**src/rtl/wide_alu_pkg.sv**
```systemverilog
// -----------------------------------------------------------------------------
// wide_alu_pkg
//
// Purpose: shared types and helpers for the wide_alu block.
//   - op_e     : 3-bit opcode encodings
//   - state_e  : control FSM states (idle / multiply in flight)
//   - is_reserved() : opcode legality check; it follows the optional
//                     subtract feature selected by the WIDE_ALU_SUB_EN macro
//   - cnt_bits()    : width of the multiply down-counter
//
// Configuration macro: WIDE_ALU_SUB_EN (when defined, opcode 101 is subtract;
// otherwise it is reserved).
// -----------------------------------------------------------------------------
package wide_alu_pkg;

  localparam int OP_W = 3;

  typedef enum logic [OP_W-1:0] {
    OP_NOP = 3'b000,
    OP_ADD = 3'b001,
    OP_AND = 3'b010,
    OP_XOR = 3'b011,
    OP_MUL = 3'b100,
    OP_SUB = 3'b101
  } op_e;

  typedef enum logic {
    ST_IDLE = 1'b0,
    ST_MUL  = 1'b1
  } state_e;

  // Returns 1 for any opcode the current build does not implement.
  function automatic logic is_reserved(input logic [OP_W-1:0] code);
    logic rsv;
    case (code)
      OP_NOP, OP_ADD, OP_AND, OP_XOR, OP_MUL: rsv = 1'b0;
`ifdef WIDE_ALU_SUB_EN
      OP_SUB:                                 rsv = 1'b0;
`endif
      default:                                rsv = 1'b1;
    endcase
    return rsv;
  endfunction

  // Bits needed to hold the value cycles-1 (cycles is at least 2).
  function automatic int cnt_bits(input int cycles);
    int w;
    w = $clog2(cycles);
    if (w < 1) w = 1;
    return w;
  endfunction

endpackage

```
**src/rtl/wide_alu_mul.sv**
```systemverilog
// -----------------------------------------------------------------------------
// wide_alu_mul
//
// Purpose: multi-cycle unsigned multiplier used by wide_alu. Operands are
// latched on start, a down-counter times the operation, and the product is
// held in a register so the multiplier array has a full clock (or more) to
// settle before the top level samples it.
//
// Parameters:
//   WIDTH      operand width
//   MUL_CYCLES clocks from the start edge to the edge at which the top level
//              registers the product
//
// Ports:
//   clk      in   clock
//   reset_n  in   asynchronous active-low reset
//   start    in   load operands and begin a multiply (ignored by the caller
//                 unless the unit is free or finishing)
//   a, b     in   operands, sampled only when start is high
//   done     out  high during the last cycle of a multiply; product is valid
//                 and the caller registers it at the next rising edge
//   product  out  registered 2*WIDTH unsigned product
// -----------------------------------------------------------------------------
module wide_alu_mul
  import wide_alu_pkg::*;
#(
  parameter int WIDTH      = 8,
  parameter int MUL_CYCLES = 3
) (
  input  logic               clk,
  input  logic               reset_n,
  input  logic               start,
  input  logic [WIDTH-1:0]   a,
  input  logic [WIDTH-1:0]   b,
  output logic               done,
  output logic [2*WIDTH-1:0] product
);

  localparam int RW = 2 * WIDTH;
  localparam int CW = cnt_bits(MUL_CYCLES);
  localparam logic [CW-1:0] CNT_LOAD = CW'(MUL_CYCLES - 1);

  logic [WIDTH-1:0] a_reg;
  logic [WIDTH-1:0] b_reg;
  logic [CW-1:0]    cnt_reg;
  logic             run_reg;
  logic [RW-1:0]    product_reg;

  always_ff @(posedge clk or negedge reset_n) begin
    if (!reset_n) begin
      a_reg       <= '0;
      b_reg       <= '0;
      cnt_reg     <= '0;
      run_reg     <= 1'b0;
      product_reg <= '0;
    end else begin
      if (start) begin
        a_reg   <= a;
        b_reg   <= b;
        cnt_reg <= CNT_LOAD;
        run_reg <= 1'b1;
      end else if (run_reg) begin
        if (cnt_reg == '0) begin
          run_reg <= 1'b0;
        end else begin
          cnt_reg <= cnt_reg - 1'b1;
        end
      end
      // Recomputed every running cycle from the latched operands; it is
      // stable from the first edge after start, long before done.
      if (run_reg) begin
        product_reg <= RW'(a_reg) * RW'(b_reg);
      end
    end
  end

  assign done    = run_reg && (cnt_reg == '0);
  assign product = product_reg;

endmodule

```
**src/rtl/wide_alu.sv**
```systemverilog
// -----------------------------------------------------------------------------
// wide_alu
//
// Purpose: parametrised ALU with a start/done handshake. add/and/xor (and
// optionally sub) complete in one clock; mul runs in wide_alu_mul for
// MUL_CYCLES clocks while busy blocks new requests. All results are
// zero-extended to 2*WIDTH bits.
//
// Configuration macro: WIDE_ALU_SUB_EN -- when defined, opcode 101 is a
// single-cycle subtract (2*WIDTH two's complement of A-B); otherwise 101 is
// reserved and reports err.
//
// Parameters:
//   WIDTH      operand width (>= 2)
//   MUL_CYCLES multiply latency, start edge to done edge (>= 2)
//
// Ports:
//   clk      in   clock, rising edge
//   reset_n  in   asynchronous active-low reset
//   A, B     in   operands, sampled on an accepted start
//   op       in   opcode, sampled on an accepted start
//   start    in   request; accepted when high at a rising edge with busy low
//   done     out  one-cycle completion pulse per accepted request
//   result   out  2*WIDTH result, held between completions
//   busy     out  high while a multiply is in flight
//   err      out  pulses with done when the accepted opcode was reserved
// -----------------------------------------------------------------------------
module wide_alu
  import wide_alu_pkg::*;
#(
  parameter int WIDTH      = 8,
  parameter int MUL_CYCLES = 3
) (
  input  logic               clk,
  input  logic               reset_n,
  input  logic [WIDTH-1:0]   A,
  input  logic [WIDTH-1:0]   B,
  input  logic [OP_W-1:0]    op,
  input  logic               start,
  output logic               done,
  output logic [2*WIDTH-1:0] result,
  output logic               busy,
  output logic               err
);

  localparam int RW = 2 * WIDTH;

  state_e          state_reg;
  logic            done_reg;
  logic            err_reg;
  logic [RW-1:0]   result_reg;

  // One-deep holding slot for a single-cycle result whose completion edge is
  // already taken by a finishing multiply (see output stage below).
  logic            pend_valid_reg;
  logic            pend_err_reg;
  logic            pend_keep_reg;
  logic [RW-1:0]   pend_result_reg;

  logic            mul_done;
  logic [RW-1:0]   mul_product;
  logic            mul_last;
  logic            accept;
  logic            mul_start;
  logic            sc_valid;
  logic [RW-1:0]   sc_result;
  logic            sc_err;
  logic            sc_keep;

  // ---------------------------------------------------------------------------
  // Handshake
  // ---------------------------------------------------------------------------
  // busy drops in the final multiply cycle so a new request can be accepted on
  // the same edge that retires the product.
  assign mul_last  = (state_reg == ST_MUL) && mul_done;
  assign busy      = (state_reg == ST_MUL) && !mul_done;
  assign accept    = start && !busy;
  assign mul_start = accept && (op == OP_MUL);
  assign sc_valid  = accept && (op != OP_MUL);

  // ---------------------------------------------------------------------------
  // Multiplier
  // ---------------------------------------------------------------------------
  wide_alu_mul #(
    .WIDTH      (WIDTH),
    .MUL_CYCLES (MUL_CYCLES)
  ) u_mul (
    .clk     (clk),
    .reset_n (reset_n),
    .start   (mul_start),
    .a       (A),
    .b       (B),
    .done    (mul_done),
    .product (mul_product)
  );

  // ---------------------------------------------------------------------------
  // Single-cycle datapath, evaluated on the live operands
  // ---------------------------------------------------------------------------
  always_comb begin
    sc_result = '0;
    sc_err    = 1'b0;
    sc_keep   = 1'b0;
    if (is_reserved(op)) begin
      sc_err = 1'b1;
    end else begin
      case (op)
        OP_NOP: sc_keep   = 1'b1;
        OP_ADD: sc_result = RW'(A) + RW'(B);
        OP_AND: sc_result = RW'(A & B);
        OP_XOR: sc_result = RW'(A ^ B);
`ifdef WIDE_ALU_SUB_EN
        OP_SUB: sc_result = RW'(A) - RW'(B);
`endif
        default: sc_result = '0;
      endcase
    end
  end

  // ---------------------------------------------------------------------------
  // FSM and output register
  // ---------------------------------------------------------------------------
  // A single-cycle request accepted on the edge that retires a multiply cannot
  // share that completion: the product is reported first and the single-cycle
  // result follows one edge later from the holding slot. While the slot is
  // occupied, newly accepted single-cycle requests queue behind it in order,
  // so done stays high and no completion is lost; the slot drains on the first
  // edge without a new single-cycle request.
  always_ff @(posedge clk or negedge reset_n) begin
    if (!reset_n) begin
      state_reg       <= ST_IDLE;
      done_reg        <= 1'b0;
      err_reg         <= 1'b0;
      result_reg      <= '0;
      pend_valid_reg  <= 1'b0;
      pend_err_reg    <= 1'b0;
      pend_keep_reg   <= 1'b0;
      pend_result_reg <= '0;
    end else begin
      case (state_reg)
        ST_IDLE: begin
          if (mul_start) state_reg <= ST_MUL;
        end
        ST_MUL: begin
          if (mul_done) state_reg <= mul_start ? ST_MUL : ST_IDLE;
        end
        default: state_reg <= ST_IDLE;
      endcase

      done_reg <= 1'b0;
      err_reg  <= 1'b0;

      if (mul_last) begin
        done_reg        <= 1'b1;
        result_reg      <= mul_product;
        pend_valid_reg  <= sc_valid;
        pend_err_reg    <= sc_err;
        pend_keep_reg   <= sc_keep;
        pend_result_reg <= sc_result;
      end else if (pend_valid_reg) begin
        done_reg        <= 1'b1;
        err_reg         <= pend_err_reg;
        if (!pend_keep_reg) result_reg <= pend_result_reg;
        pend_valid_reg  <= sc_valid;
        pend_err_reg    <= sc_err;
        pend_keep_reg   <= sc_keep;
        pend_result_reg <= sc_result;
      end else if (sc_valid) begin
        done_reg <= 1'b1;
        err_reg  <= sc_err;
        // no_op leaves result untouched; reserved opcodes load zero.
        if (!sc_keep) result_reg <= sc_result;
      end
    end
  end

  assign done   = done_reg;
  assign err    = err_reg;
  assign result = result_reg;

endmodule

```
**config.mk**
```make
export PLATFORM = asap7
export DESIGN_NAME = wide_alu
export DESIGN_NICKNAME = d
export VERILOG_FILES = /design/src/rtl/wide_alu_pkg.sv /design/src/rtl/wide_alu_mul.sv /design/src/rtl/wide_alu.sv
export SDC_FILE = /design/constraint.sdc
export NUM_CORES = 1
export LEC_CHECK = 0
export BUFFER_PORTS_ARGS = -buffer_cell BUFx2_ASAP7_75t_R
export CAP_MARGIN = 25
export CORE_AREA = 1 1 18 18.2
export CORNER = WC
export DETAILED_ROUTE_END_ITERATION = 8
export DIE_AREA = 0 0 19 19.2
export PLACE_DENSITY_LB_ADDON = 0.12
export SLEW_MARGIN = 20
export SYNTH_ARGS = -nofsm -noshare
export SYNTH_HDL_FRONTEND = slang
export SYNTH_HIERARCHICAL = 1
export SYNTH_MINIMUM_KEEP_SIZE = 0
export SYNTH_SLANG_ARGS = --single-unit
```
**constraint.sdc**
```tcl
# times in ps, capacitances in fF
create_clock -name clk -period 1140 [get_ports clk]
set_clock_uncertainty 15 [all_clocks]
set_input_delay 0 -clock clk [delete_from_list [all_inputs] [get_ports clk]]
set_output_delay 0 -clock clk [all_outputs]
set_load 1 [all_outputs]
```
==> results of run 1 <==
## timing repair
item                                    CTS  global route
endpoints found under the setup margin    0             1
setup buffers                             0             1
hold buffers                             65             0
hold endpoints to repair                 72             0
## cell families (layout without fill, tap and decap cells)
logic type / Yosys count / count (layout) / share of synthesized area, %
AO/OA/AOI/OAI: 134 / 134 / 17.6
adder cells (fa/ha/maj): 47 / 47 / 10.2
AND/OR/NAND/NOR: 211 / 211 / 22.3
flip-flops: 66 / 66 / 29.2
other: 2 / 66 / 0.102
XOR/XNOR: 56 / 56 / 10.6
buffers and inverters: 151 / 253 / 10.1
## cell usage in the layout (no fill, tap or decap), types with 4 or more instances in the layout
cell type / synthesis / routed
AND2x2: 25 / 25
TIEHIx1: 2 / 66
AO21x1: 44 / 44
XOR2x2: 23 / 23
INVx1: 106 / 106
AND4x1: 4 / 4
OR3x1: 16 / 16
AO22x1: 6 / 6
AO221x1: 8 / 8
OR2x2: 20 / 20
MAJx2: 12 / 12
OA21x2: 20 / 20
DFFASRHQNx1: 66 / 66
NOR2x1: 92 / 92
OA211x2: 14 / 14
AOI21x1: 6 / 6
OR4x1: 8 / 8
AO32x1: 15 / 15
BUFx4: 0 / 9
BUFx2: 37 / 126
OAI21x1: 8 / 8
XNOR2x2: 28 / 28
FAx1: 35 / 35
NAND2x1: 21 / 21
AND3x1: 17 / 17
XNOR2x1: 5 / 5
## final timing paths
path / start / end / slack (ps) / cells after the start
min in group asynchronous: reset_n / err / 10 / 6
max in group asynchronous: reset_n / u_mul/a_reg[3] / 1038 / 5
hold reg to reg: u_mul/product[0] / u_mul/product[0] / 67 / 1
setup reg to reg: u_mul/b_reg[3] / u_mul/product[15] / 62 / 17
hold / removal: A[4] / pend_result_reg[4] / 9 / 4
setup / recovery: u_mul/b_reg[3] / u_mul/product[15] / 62 / 17
## through the flow
stage	cells	setup slack [ps]	area [sq um]	utilization (%)	hold slack (ps)
floorplan	731	103	88.4	-	-43.2
global placement	875	64.1	92.7	32.2	26.7
detailed placement	875	45.2	92.7	32.2	28.7
CTS	956	40.0	99.4	34.5	5.89
global route	959	4.20	99.7	34.6	3.81
finish	959	62.3	99.7	34.6	8.69
## final cells by class
| cell class | count | area share [%] |
|---|---|---|
| Multi-Input combinational cell | 448 | 52.0 |
| Sequential cell | 66 | 25.1 |
| Timing Repair Buffer | 131 | 9.74 |
| Inverter | 106 | 4.65 |
| Tap cell | 126 | 3.69 |
| Tie cell | 66 | 2.90 |
| Clock buffer | 12 | 1.51 |
| Clock inverter | 4 | 0.380 |
## worst max-delay path, delay by kind of cell (launching register included)
kind / cells / cell delay, ps
buffers and inverters: 3 / 101
xor gates and xnor gates: 2 / 114
adders and majority gates: 4 / 339
and+or+nand+nor: 2 / 86
DFF: 1 / 135
AOI/OAI and AO/OA: 6 / 251
## metal layers
layer / vias to the layer above / share of wire, %
M1: 2326 / -
M2: 3482 / 44
M3: 207 / 49
M4: 33 / 4.6
M5: 0 / 1.7
M6: 0 / 0
M7: - / 0
==> impl_results.md, run 1 <==
* Congestion Overflow GR at 0
* M2 WL at 840 um
* Worst path slowest cell: FAx1
* DR WL M3 at 937 um
* Yosys cell types at 42
* Critical Path RT at 1184 ps
* CP max stage delay at 164 ps
* Seq/Total Area, Yosys at between 20 and 30%
* Share of the synthesized area in the top cell type at between 20 and 30%
* Wire length per cell at 1.98 um
* Post-Synthesis Cells at ~670
* Setup crit start kind: register
* Worst EP arrival at 1122 ps
* M4 Use GR at 1.11%
* Crit path time final at around 1100 ps
* Max frequency at 928 MHz
* Number of max-cap violations at 0
* DR vias at ~6.0k
* Initial Util at around 30%
* Hold Crit Class: in2reg
* I/O Buffers at 40
* Final WL at 1900 um
* Worst-Skew Late Latency at 94 ps
* Area of the die at roughly 360 sq um
* Fin nets at a little under 900
* CTS root buffer: BUFx4
* Max Slew Vio Count at 0
* Setup repair after global routing missed its margin: false
* Ys async rst share at 100%
* Ant diodes at 0
* TritonCTS clock tree: built
* M2 Usage GRT at 16.0%
* Final RePlAce weighted congestion at 0.538
* # DRC at 0
* Number of DRC markers in iteration 0 at between 150 and 200
* Post-Route Setup TNS at 0 ps
* FILL cells at 1,475
* Mapped cell area at 85.6 sq um
* Most common cell in the netlist: INVx1
* Post-DP HPWL at 1450 um
* Critical path, cell by cell: NOR2x1, XOR2x2, XNOR2x2, OR2x2, INVx1, FAx1, INVx1, FAx1, INVx1, FAx1, MAJx2, OA221x2, OA22x2, AO221x1, AO32x1, AO21x1, AOI22x1
* Share of layout cells above drive strength 1 at around 36%
* Mean post-synth cell area at ~0.13 sq um
* Reg area at 25.0 sq um
* Number of synthesized register bits at 66
* Commonest cells in the netlist: INVx1 (106), NOR2x1 (92), DFFASRHQNx1 (66)
* M4 routed WL at 88 um
* Final Hold Fails at 0
* Area grow syn2layout at 16.5%
* GRT Total Usage at 6.52%
* GRT Max-Usage Layer: M2
* Row count at 63
* Die height at 19.2 um
* Grt M3 use at 13.2%
* Max Buffers Root-to-Sink at 2
* CORE AREA at ~290 sq um
* CP endpoint kind: register
* Drt first pass iters at 4
* I/O Pins at 41
* Die X-Extent at 19 um
* Tcrit/Tclk final at between 90% and 100%
* Largest net degree at the start of global routing at 42
* Htree depth at 3
* Crit Path Max Fanout at 7
* Outcome: finished clean
* Vias in the first global route at 5,755
* First-pass GRT wire length at about 3000 um
* Vias per Instance at 6.31
* Relative slew slack at 38.6%
* CTS buffer count at 9
* Area contributors post-synth: DFFASRHQNx1 (29%), NOR2x1 (9.4%), FAx1 (8.3%)
* Detail Route Antenna Nets at 0
* Final setup vio count at 0
* Synth area leader: DFFASRHQNx1
* Top_reg_cell synth: DFFASRHQNx1
* Clock sink total at 66
* Multi-input gate area at 51.9 sq um
* Ys Warns at 33
* Critical path type: reg2reg
* Worst-Margin Slew at 196 ps
* Worst-path clk slew at between 30 and 40 ps
Power of run 1 is not shown: default switching activity piles up to over one toggle a cycle in this logic, so the estimate is an artifact.
==> run 2: changes to the inputs <==
- clock period: 1140 -> 1100 ps (I/O delays scaled with it)
==> impl_results.md, run 2 (synthesis gave the netlist of run 1 again) <==
* Htree depth at 3 (unchanged)
* M2 WL at 846 um (+0.71%)
* CTS root buffer: BUFx4
* Post-Route Setup TNS at 0 ps (unchanged)
* Number of max-cap violations at 0 (unchanged)
* # DRC at 0 (unchanged)
* Critical Path RT at 1151 ps (-33 ps)
* Setup crit start kind: register
* DR vias at 6,154 (+1.8%)
* Final RePlAce weighted congestion at 0.545 (+1.2%)
* Row count at 63 (unchanged)
* Post-DP HPWL at 1440 um (-0.68%)
* CTS buffer count at 9 (unchanged)
* Die X-Extent at 19 um (unchanged)
* Die height at 19.2 um (unchanged)
* Share of layout cells above drive strength 1 at 37.4% (+1.4 points)
* Tcrit/Tclk final at 95.5% (+0.95 points)
* Final WL at 1890 um (-0.63%)
* FILL cells at 1,511 (+2.4%)
* Worst-path clk slew at 39 ps (+2 ps)
* Max Slew Vio Count at 0 (unchanged)
* Most common cell after layout, fill and taps aside: BUFx2
* Final setup vio count at 0 (unchanged)
* TritonCTS clock tree: built
* Commonest cells after routing, fill and taps aside: BUFx2 (140), INVx1 (106), NOR2x1 (92), DFFASRHQNx1 (66), TIEHIx1 (66)
* Critical path type: reg2reg
* Outcome: finished clean
* GRT Total Usage at 6.46% (-0.059 points)
* Detail Route Antenna Nets at 0 (unchanged)
* Worst-Margin Slew at 221 ps (+24.3 ps)
* Area grow syn2layout at 18.3%
* Crit Path Max Fanout at 7 (unchanged)
* Clock sink total at 66 (unchanged)
* DR WL M3 at 913 um (-2.6%)
* Number of DRC markers in iteration 0 at 140 (-30%)
* Initial Util at 29.7% (unchanged)
* Vias in the first global route at 5,761 (+0.10%)
* Fin nets at 903 (+2.0%)
* Ant diodes at 0 (unchanged)
* Worst EP arrival at 1101 ps (-21 ps)
* Largest net degree at the start of global routing at 42 (unchanged)
* Worst path slowest cell: DFFASRHQNx1
* CP top delay family: adder cells
* Hold Crit Class: in2reg
* Final Hold Fails at 0 (unchanged)
* Relative slew slack at 31.0% (-7.6 points)
* CORE AREA at 288 sq um (unchanged)
* Max Buffers Root-to-Sink at 2 (unchanged)
* Area of the die at 365 sq um (unchanged)
* CP max stage delay at 140 ps (-24 ps)
* I/O Pins at 41 (unchanged)
* Crit path buf inv count at 6 (+3)
* I/O Buffers at 40 (unchanged)
* First-pass GRT wire length at 3000 um (-1.1%)
* Top cell by count, worst path: FAx1
* Vias per Instance at 6.30 (-0.12%)
* Critical path, cell by cell: BUFx2, NOR2x1, FAx1, INVx1, FAx1, INVx1, FAx1, INVx1, FAx1, BUFx2, BUFx2, OA211x2, AOI21x1, AND4x1, OR3x1, AO32x1, XNOR2x1, AO21x1
* Wire length per cell at 1.93 um (-2.5%)
* Setup repair after global routing missed its margin: true
* Worst-Skew Late Latency at 95 ps (+2 ps)
* CP endpoint kind: register
* M4 routed WL at 98 um (+11%)
* Max frequency at 952 MHz (+2.6%)
* Crit path time final at 1050 ps (-27.3 ps)
* Congestion Overflow GR at 0 (unchanged)
* Drt first pass iters at 4 (unchanged)
run 2: cell count changes in the layout (fill, tap and decap cells not counted):
cell,delta
BUFx2,+14
BUFx3,+1
BUFx6f,+3
INVx4,+1
INVx5,-2
INVx6,+1
run 2: layout make-up:
type | instances | area (sq um) | area share [%]
tap | 126 | 3.67 | 3.63
clock inverter | 4 | 0.379 | 0.374
tie | 66 | 2.89 | 2.85
clock buffer | 12 | 1.50 | 1.48
sequential | 66 | 25.0 | 24.7
inverter | 106 | 4.64 | 4.58
multi-input combinational | 448 | 51.9 | 51.3
timing repair buffer | 149 | 11.3 | 11.1
run 2: timing repair:
item                                   CTS  global route
setup endpoints to repair                0             4
endpoints found under the hold margin   72             0
setup buffers                            0            13
hold buffers                            65             0
run 2: layer usage:
layer / vias up / share of wire [%] / global-route usage (%)
M1: 2365 / - / -
M2: 3536 / 45 / 16.1
M3: 220 / 48 / 12.8
M4: 33 / 5.2 / 1.33
M5: 0 / 1.5 / 1.13
M6: 0 / 0 / 0
M7: - / 0 / 0
run 2: metrics by stage:
| step | area (sq um) | setup slack [ps] | cells | util [%] | hold slack, ps |
|---|---|---|---|---|---|
| final | 101 | 49.7 | 977 | 35.1 | 4.66 |
| after global routing | 101 | -4.33 | 977 | 35.1 | 4.18 |
| after CTS | 99.8 | 7.85 | 960 | 34.6 | 3.77 |
| after detailed placement | 93.1 | 17.1 | 879 | 32.3 | 31.2 |
| after global placement | 93.1 | 28.9 | 879 | 32.3 | 30.1 |
| after floorplan | 88.4 | 63.2 | 731 | - | -43.2 |
run 2: final timing paths:
check                          startpoint                  to  slack (ps)  cells past startpoint
min in group asynchronous         reset_n  pend_result_reg[0]           6                      6
max in group asynchronous         reset_n      u_mul/b_reg[2]        1009                      6
min reg2reg                     result[2]           result[2]          67                      1
max reg2reg                u_mul/b_reg[3]   u_mul/product[14]          50                     18
max                        u_mul/b_reg[3]   u_mul/product[14]          50                     18
min                                 op[2]           result[5]           5                      5
run 2: worst register-to-register path, stage by stage, from the launching register on:
cell and delay, ps:
DFFASRHQNx1 140, BUFx2 64, NOR2x1 34, FAx1 69, INVx1 27, FAx1 67, INVx1 29, FAx1 77
INVx1 27, FAx1 118, BUFx2 47, BUFx2 38, OA211x2 52, AOI21x1 31, AND4x1 49, OR3x1 31
AO32x1 45, XNOR2x1 34, AO21x1 29
Power of run 2 is left out for the same reason.
==> run 3: changes to the inputs <==
- BUFFER_PORTS_ARGS: -buffer_cell BUFx2_ASAP7_75t_R -> unset
- DONT_BUFFER_PORTS: unset -> 1
==> impl_results.md, run 3 (synthesis gave the netlist of run 1 again) <==
* Drt first pass iters at 4 (unchanged)
* Most common cell after layout, fill and taps aside: BUFx2
* Critical Path RT at 1146 ps (-5 ps)
* I/O Pins at 41 (unchanged)
* DR vias at 6,086 (-1.1%)
* Area of the die at 365 sq um (unchanged)
* Detail Route Antenna Nets at 0 (unchanged)
* Final Hold Fails at 0 (unchanged)
* Ant diodes at 0 (unchanged)
* Initial Util at 29.7% (unchanged)
* Worst-Margin Slew at 175 ps (-45.8 ps)
* Congestion Overflow GR at 0 (unchanged)
* Outcome: finished clean
* Number of max-cap violations at 0 (unchanged)
* CP Depth at 17 (-1)
* Hold path cells at 6 (+1)
* Share of layout cells above drive strength 1 at 36.4% (-0.97 points)
* R2R depth at 17 (-1)
* Largest net degree at the start of global routing at 67 (+60%)
* Relative slew slack at 45.4% (+14 points)
* Fin nets at 890 (-1.4%)
* Critical path type: reg2reg
* Area grow syn2layout at 16.8%
* I/O Buffers at 0 (-100%)
* Critical path, cell by cell: BUFx6f, NOR2x1, MAJx2, FAx1, XOR2x2, FAx1, INVx1, FAx1, INVx1, FAx1, MAJx2, OA221x2, OA22x2, AO221x1, AO32x1, AO21x1, AOI22x1
* Crit path buf inv count at 3 (-3)
* Row count at 63 (unchanged)
* Clock sink total at 66 (unchanged)
* Max frequency at 954 MHz (+0.24%)
* Crit Path Max Fanout at 8 (+1)
* Die X-Extent at 19 um (unchanged)
* Worst hold slack at 1.24 ps (-3.42 ps)
* Max Slew Vio Count at 0 (unchanged)
* GRT Total Usage at 6.75% (+0.29 points)
* CP endpoint kind: register
* Hold Crit Class: in2reg
* Die height at 19.2 um (unchanged)
* Commonest cells after routing, fill and taps aside: BUFx2 (128), INVx1 (106), NOR2x1 (92), DFFASRHQNx1 (66), TIEHIx1 (66)
* CP top delay family: adder cells
* Top cell by count, worst path: FAx1
* Final WL at 1970 um (+4.5%)
* Finished Core Util at 34.7% (-0.43 points)
* TritonCTS clock tree: built
* Vias in the first global route at 5,710 (-0.89%)
* Setup repair after global routing missed its margin: true
* CP max stage delay at 144 ps (+4 ps)
* Tcrit/Tclk final at 95.3% (-0.23 points)
* Max Buffers Root-to-Sink at 2 (unchanged)
* CTS root buffer: BUFx4
* Number of DRC markers in iteration 0 at 149 (+6.4%)
* # DRC at 0 (unchanged)
* Htree depth at 3 (unchanged)
* Crit path time final at 1048 ps (-2.48 ps)
* Worst path slowest cell: DFFASRHQNx1
* Final setup vio count at 0 (unchanged)
* CORE AREA at 288 sq um (unchanged)
* Register-to-Register Setup Slack at 52 ps (+2 ps)
* Post-DP HPWL at 1430 um (-0.11%)
* First-pass GRT wire length at 3140 um (+4.5%)
* Worst-Skew Late Latency at 95 ps (about the same)
* Worst-path clk slew at 40 ps (about the same)
* Vias per Instance at 6.31 (+0.23%)
* CTS buffer count at 9 (unchanged)
* Worst EP arrival at 1093 ps (-8 ps)
* Final RePlAce weighted congestion at 0.547 (+0.51%)
* Setup crit start kind: register
* Wire length per cell at 2.05 um (+5.9%)
run 3: cell types whose count changed in the layout (fill, tap and decap cells not counted), sizes merged:
cell	before	now
BUF	161	145
INV	110	113
run 3: path summary, 6_finish.rpt:
path | from | to
max | u_mul/a_reg[2] | u_mul/product[15]
min | B[6] | pend_result_reg[6]
max reg2reg | u_mul/a_reg[2] | u_mul/product[15]
min reg2reg | u_mul/product[0] | u_mul/product[0]
max in group asynchronous | reset_n | result[15]
min in group asynchronous | reset_n | pend_result_reg[0]
run 3: repair_timing:
| action | CTS | global route |
|---|---|---|
| hold buffers | 95 | 5 |
| setup endpoints to repair | 0 | 4 |
| setup buffers | 0 | 7 |
| hold endpoints to repair | 107 | 5 |
run 3: cell type report:
class	instances	area, sq um
Tap cell	126	3.67
Fill cell	1478	188
Inverter	106	4.64
Sequential cell	66	25.0
Clock inverter	7	0.656
Multi-Input combinational cell	448	51.9
Clock buffer	9	0.919
Tie cell	66	2.89
Timing Repair Buffer	136	10.3
run 3: layer usage:
layer / track usage (%) / part of all wire [%] / wire (um) / vias up
M6: 0 / 0 / 0 / 0
M4: 1.55 / 4.9 / 97 / 36
M3: 13.4 / 48 / 952 / 222
M5: 1.13 / 1.8 / 36 / 0
M7: 0 / 0 / 0 / -
M1: - / - / - / 2338
M2: 16.8 / 45 / 886 / 3490
run 3: per-stage QoR:
stage	std cells	setup TNS [ps]	area, sq um	setup slack, ps
after floorplan	731	0	88.4	63.2
after global placement	839	0	90.2	32.3
after detailed placement	839	0	90.2	19.5
after CTS	950	0	98.9	15.6
after global routing	964	-0.403	100	-0.403
final	964	0	100	52.1
run 3: tightest hold or removal path: cells and delay by family:
| kind | cells | cell delay (ps) |
|---|---|---|
| AO/OA/AOI/OAI | 3 | 73 |
| AND/OR/NAND/NOR | 3 | 67 |
Power of run 3 is left out for the same reason.
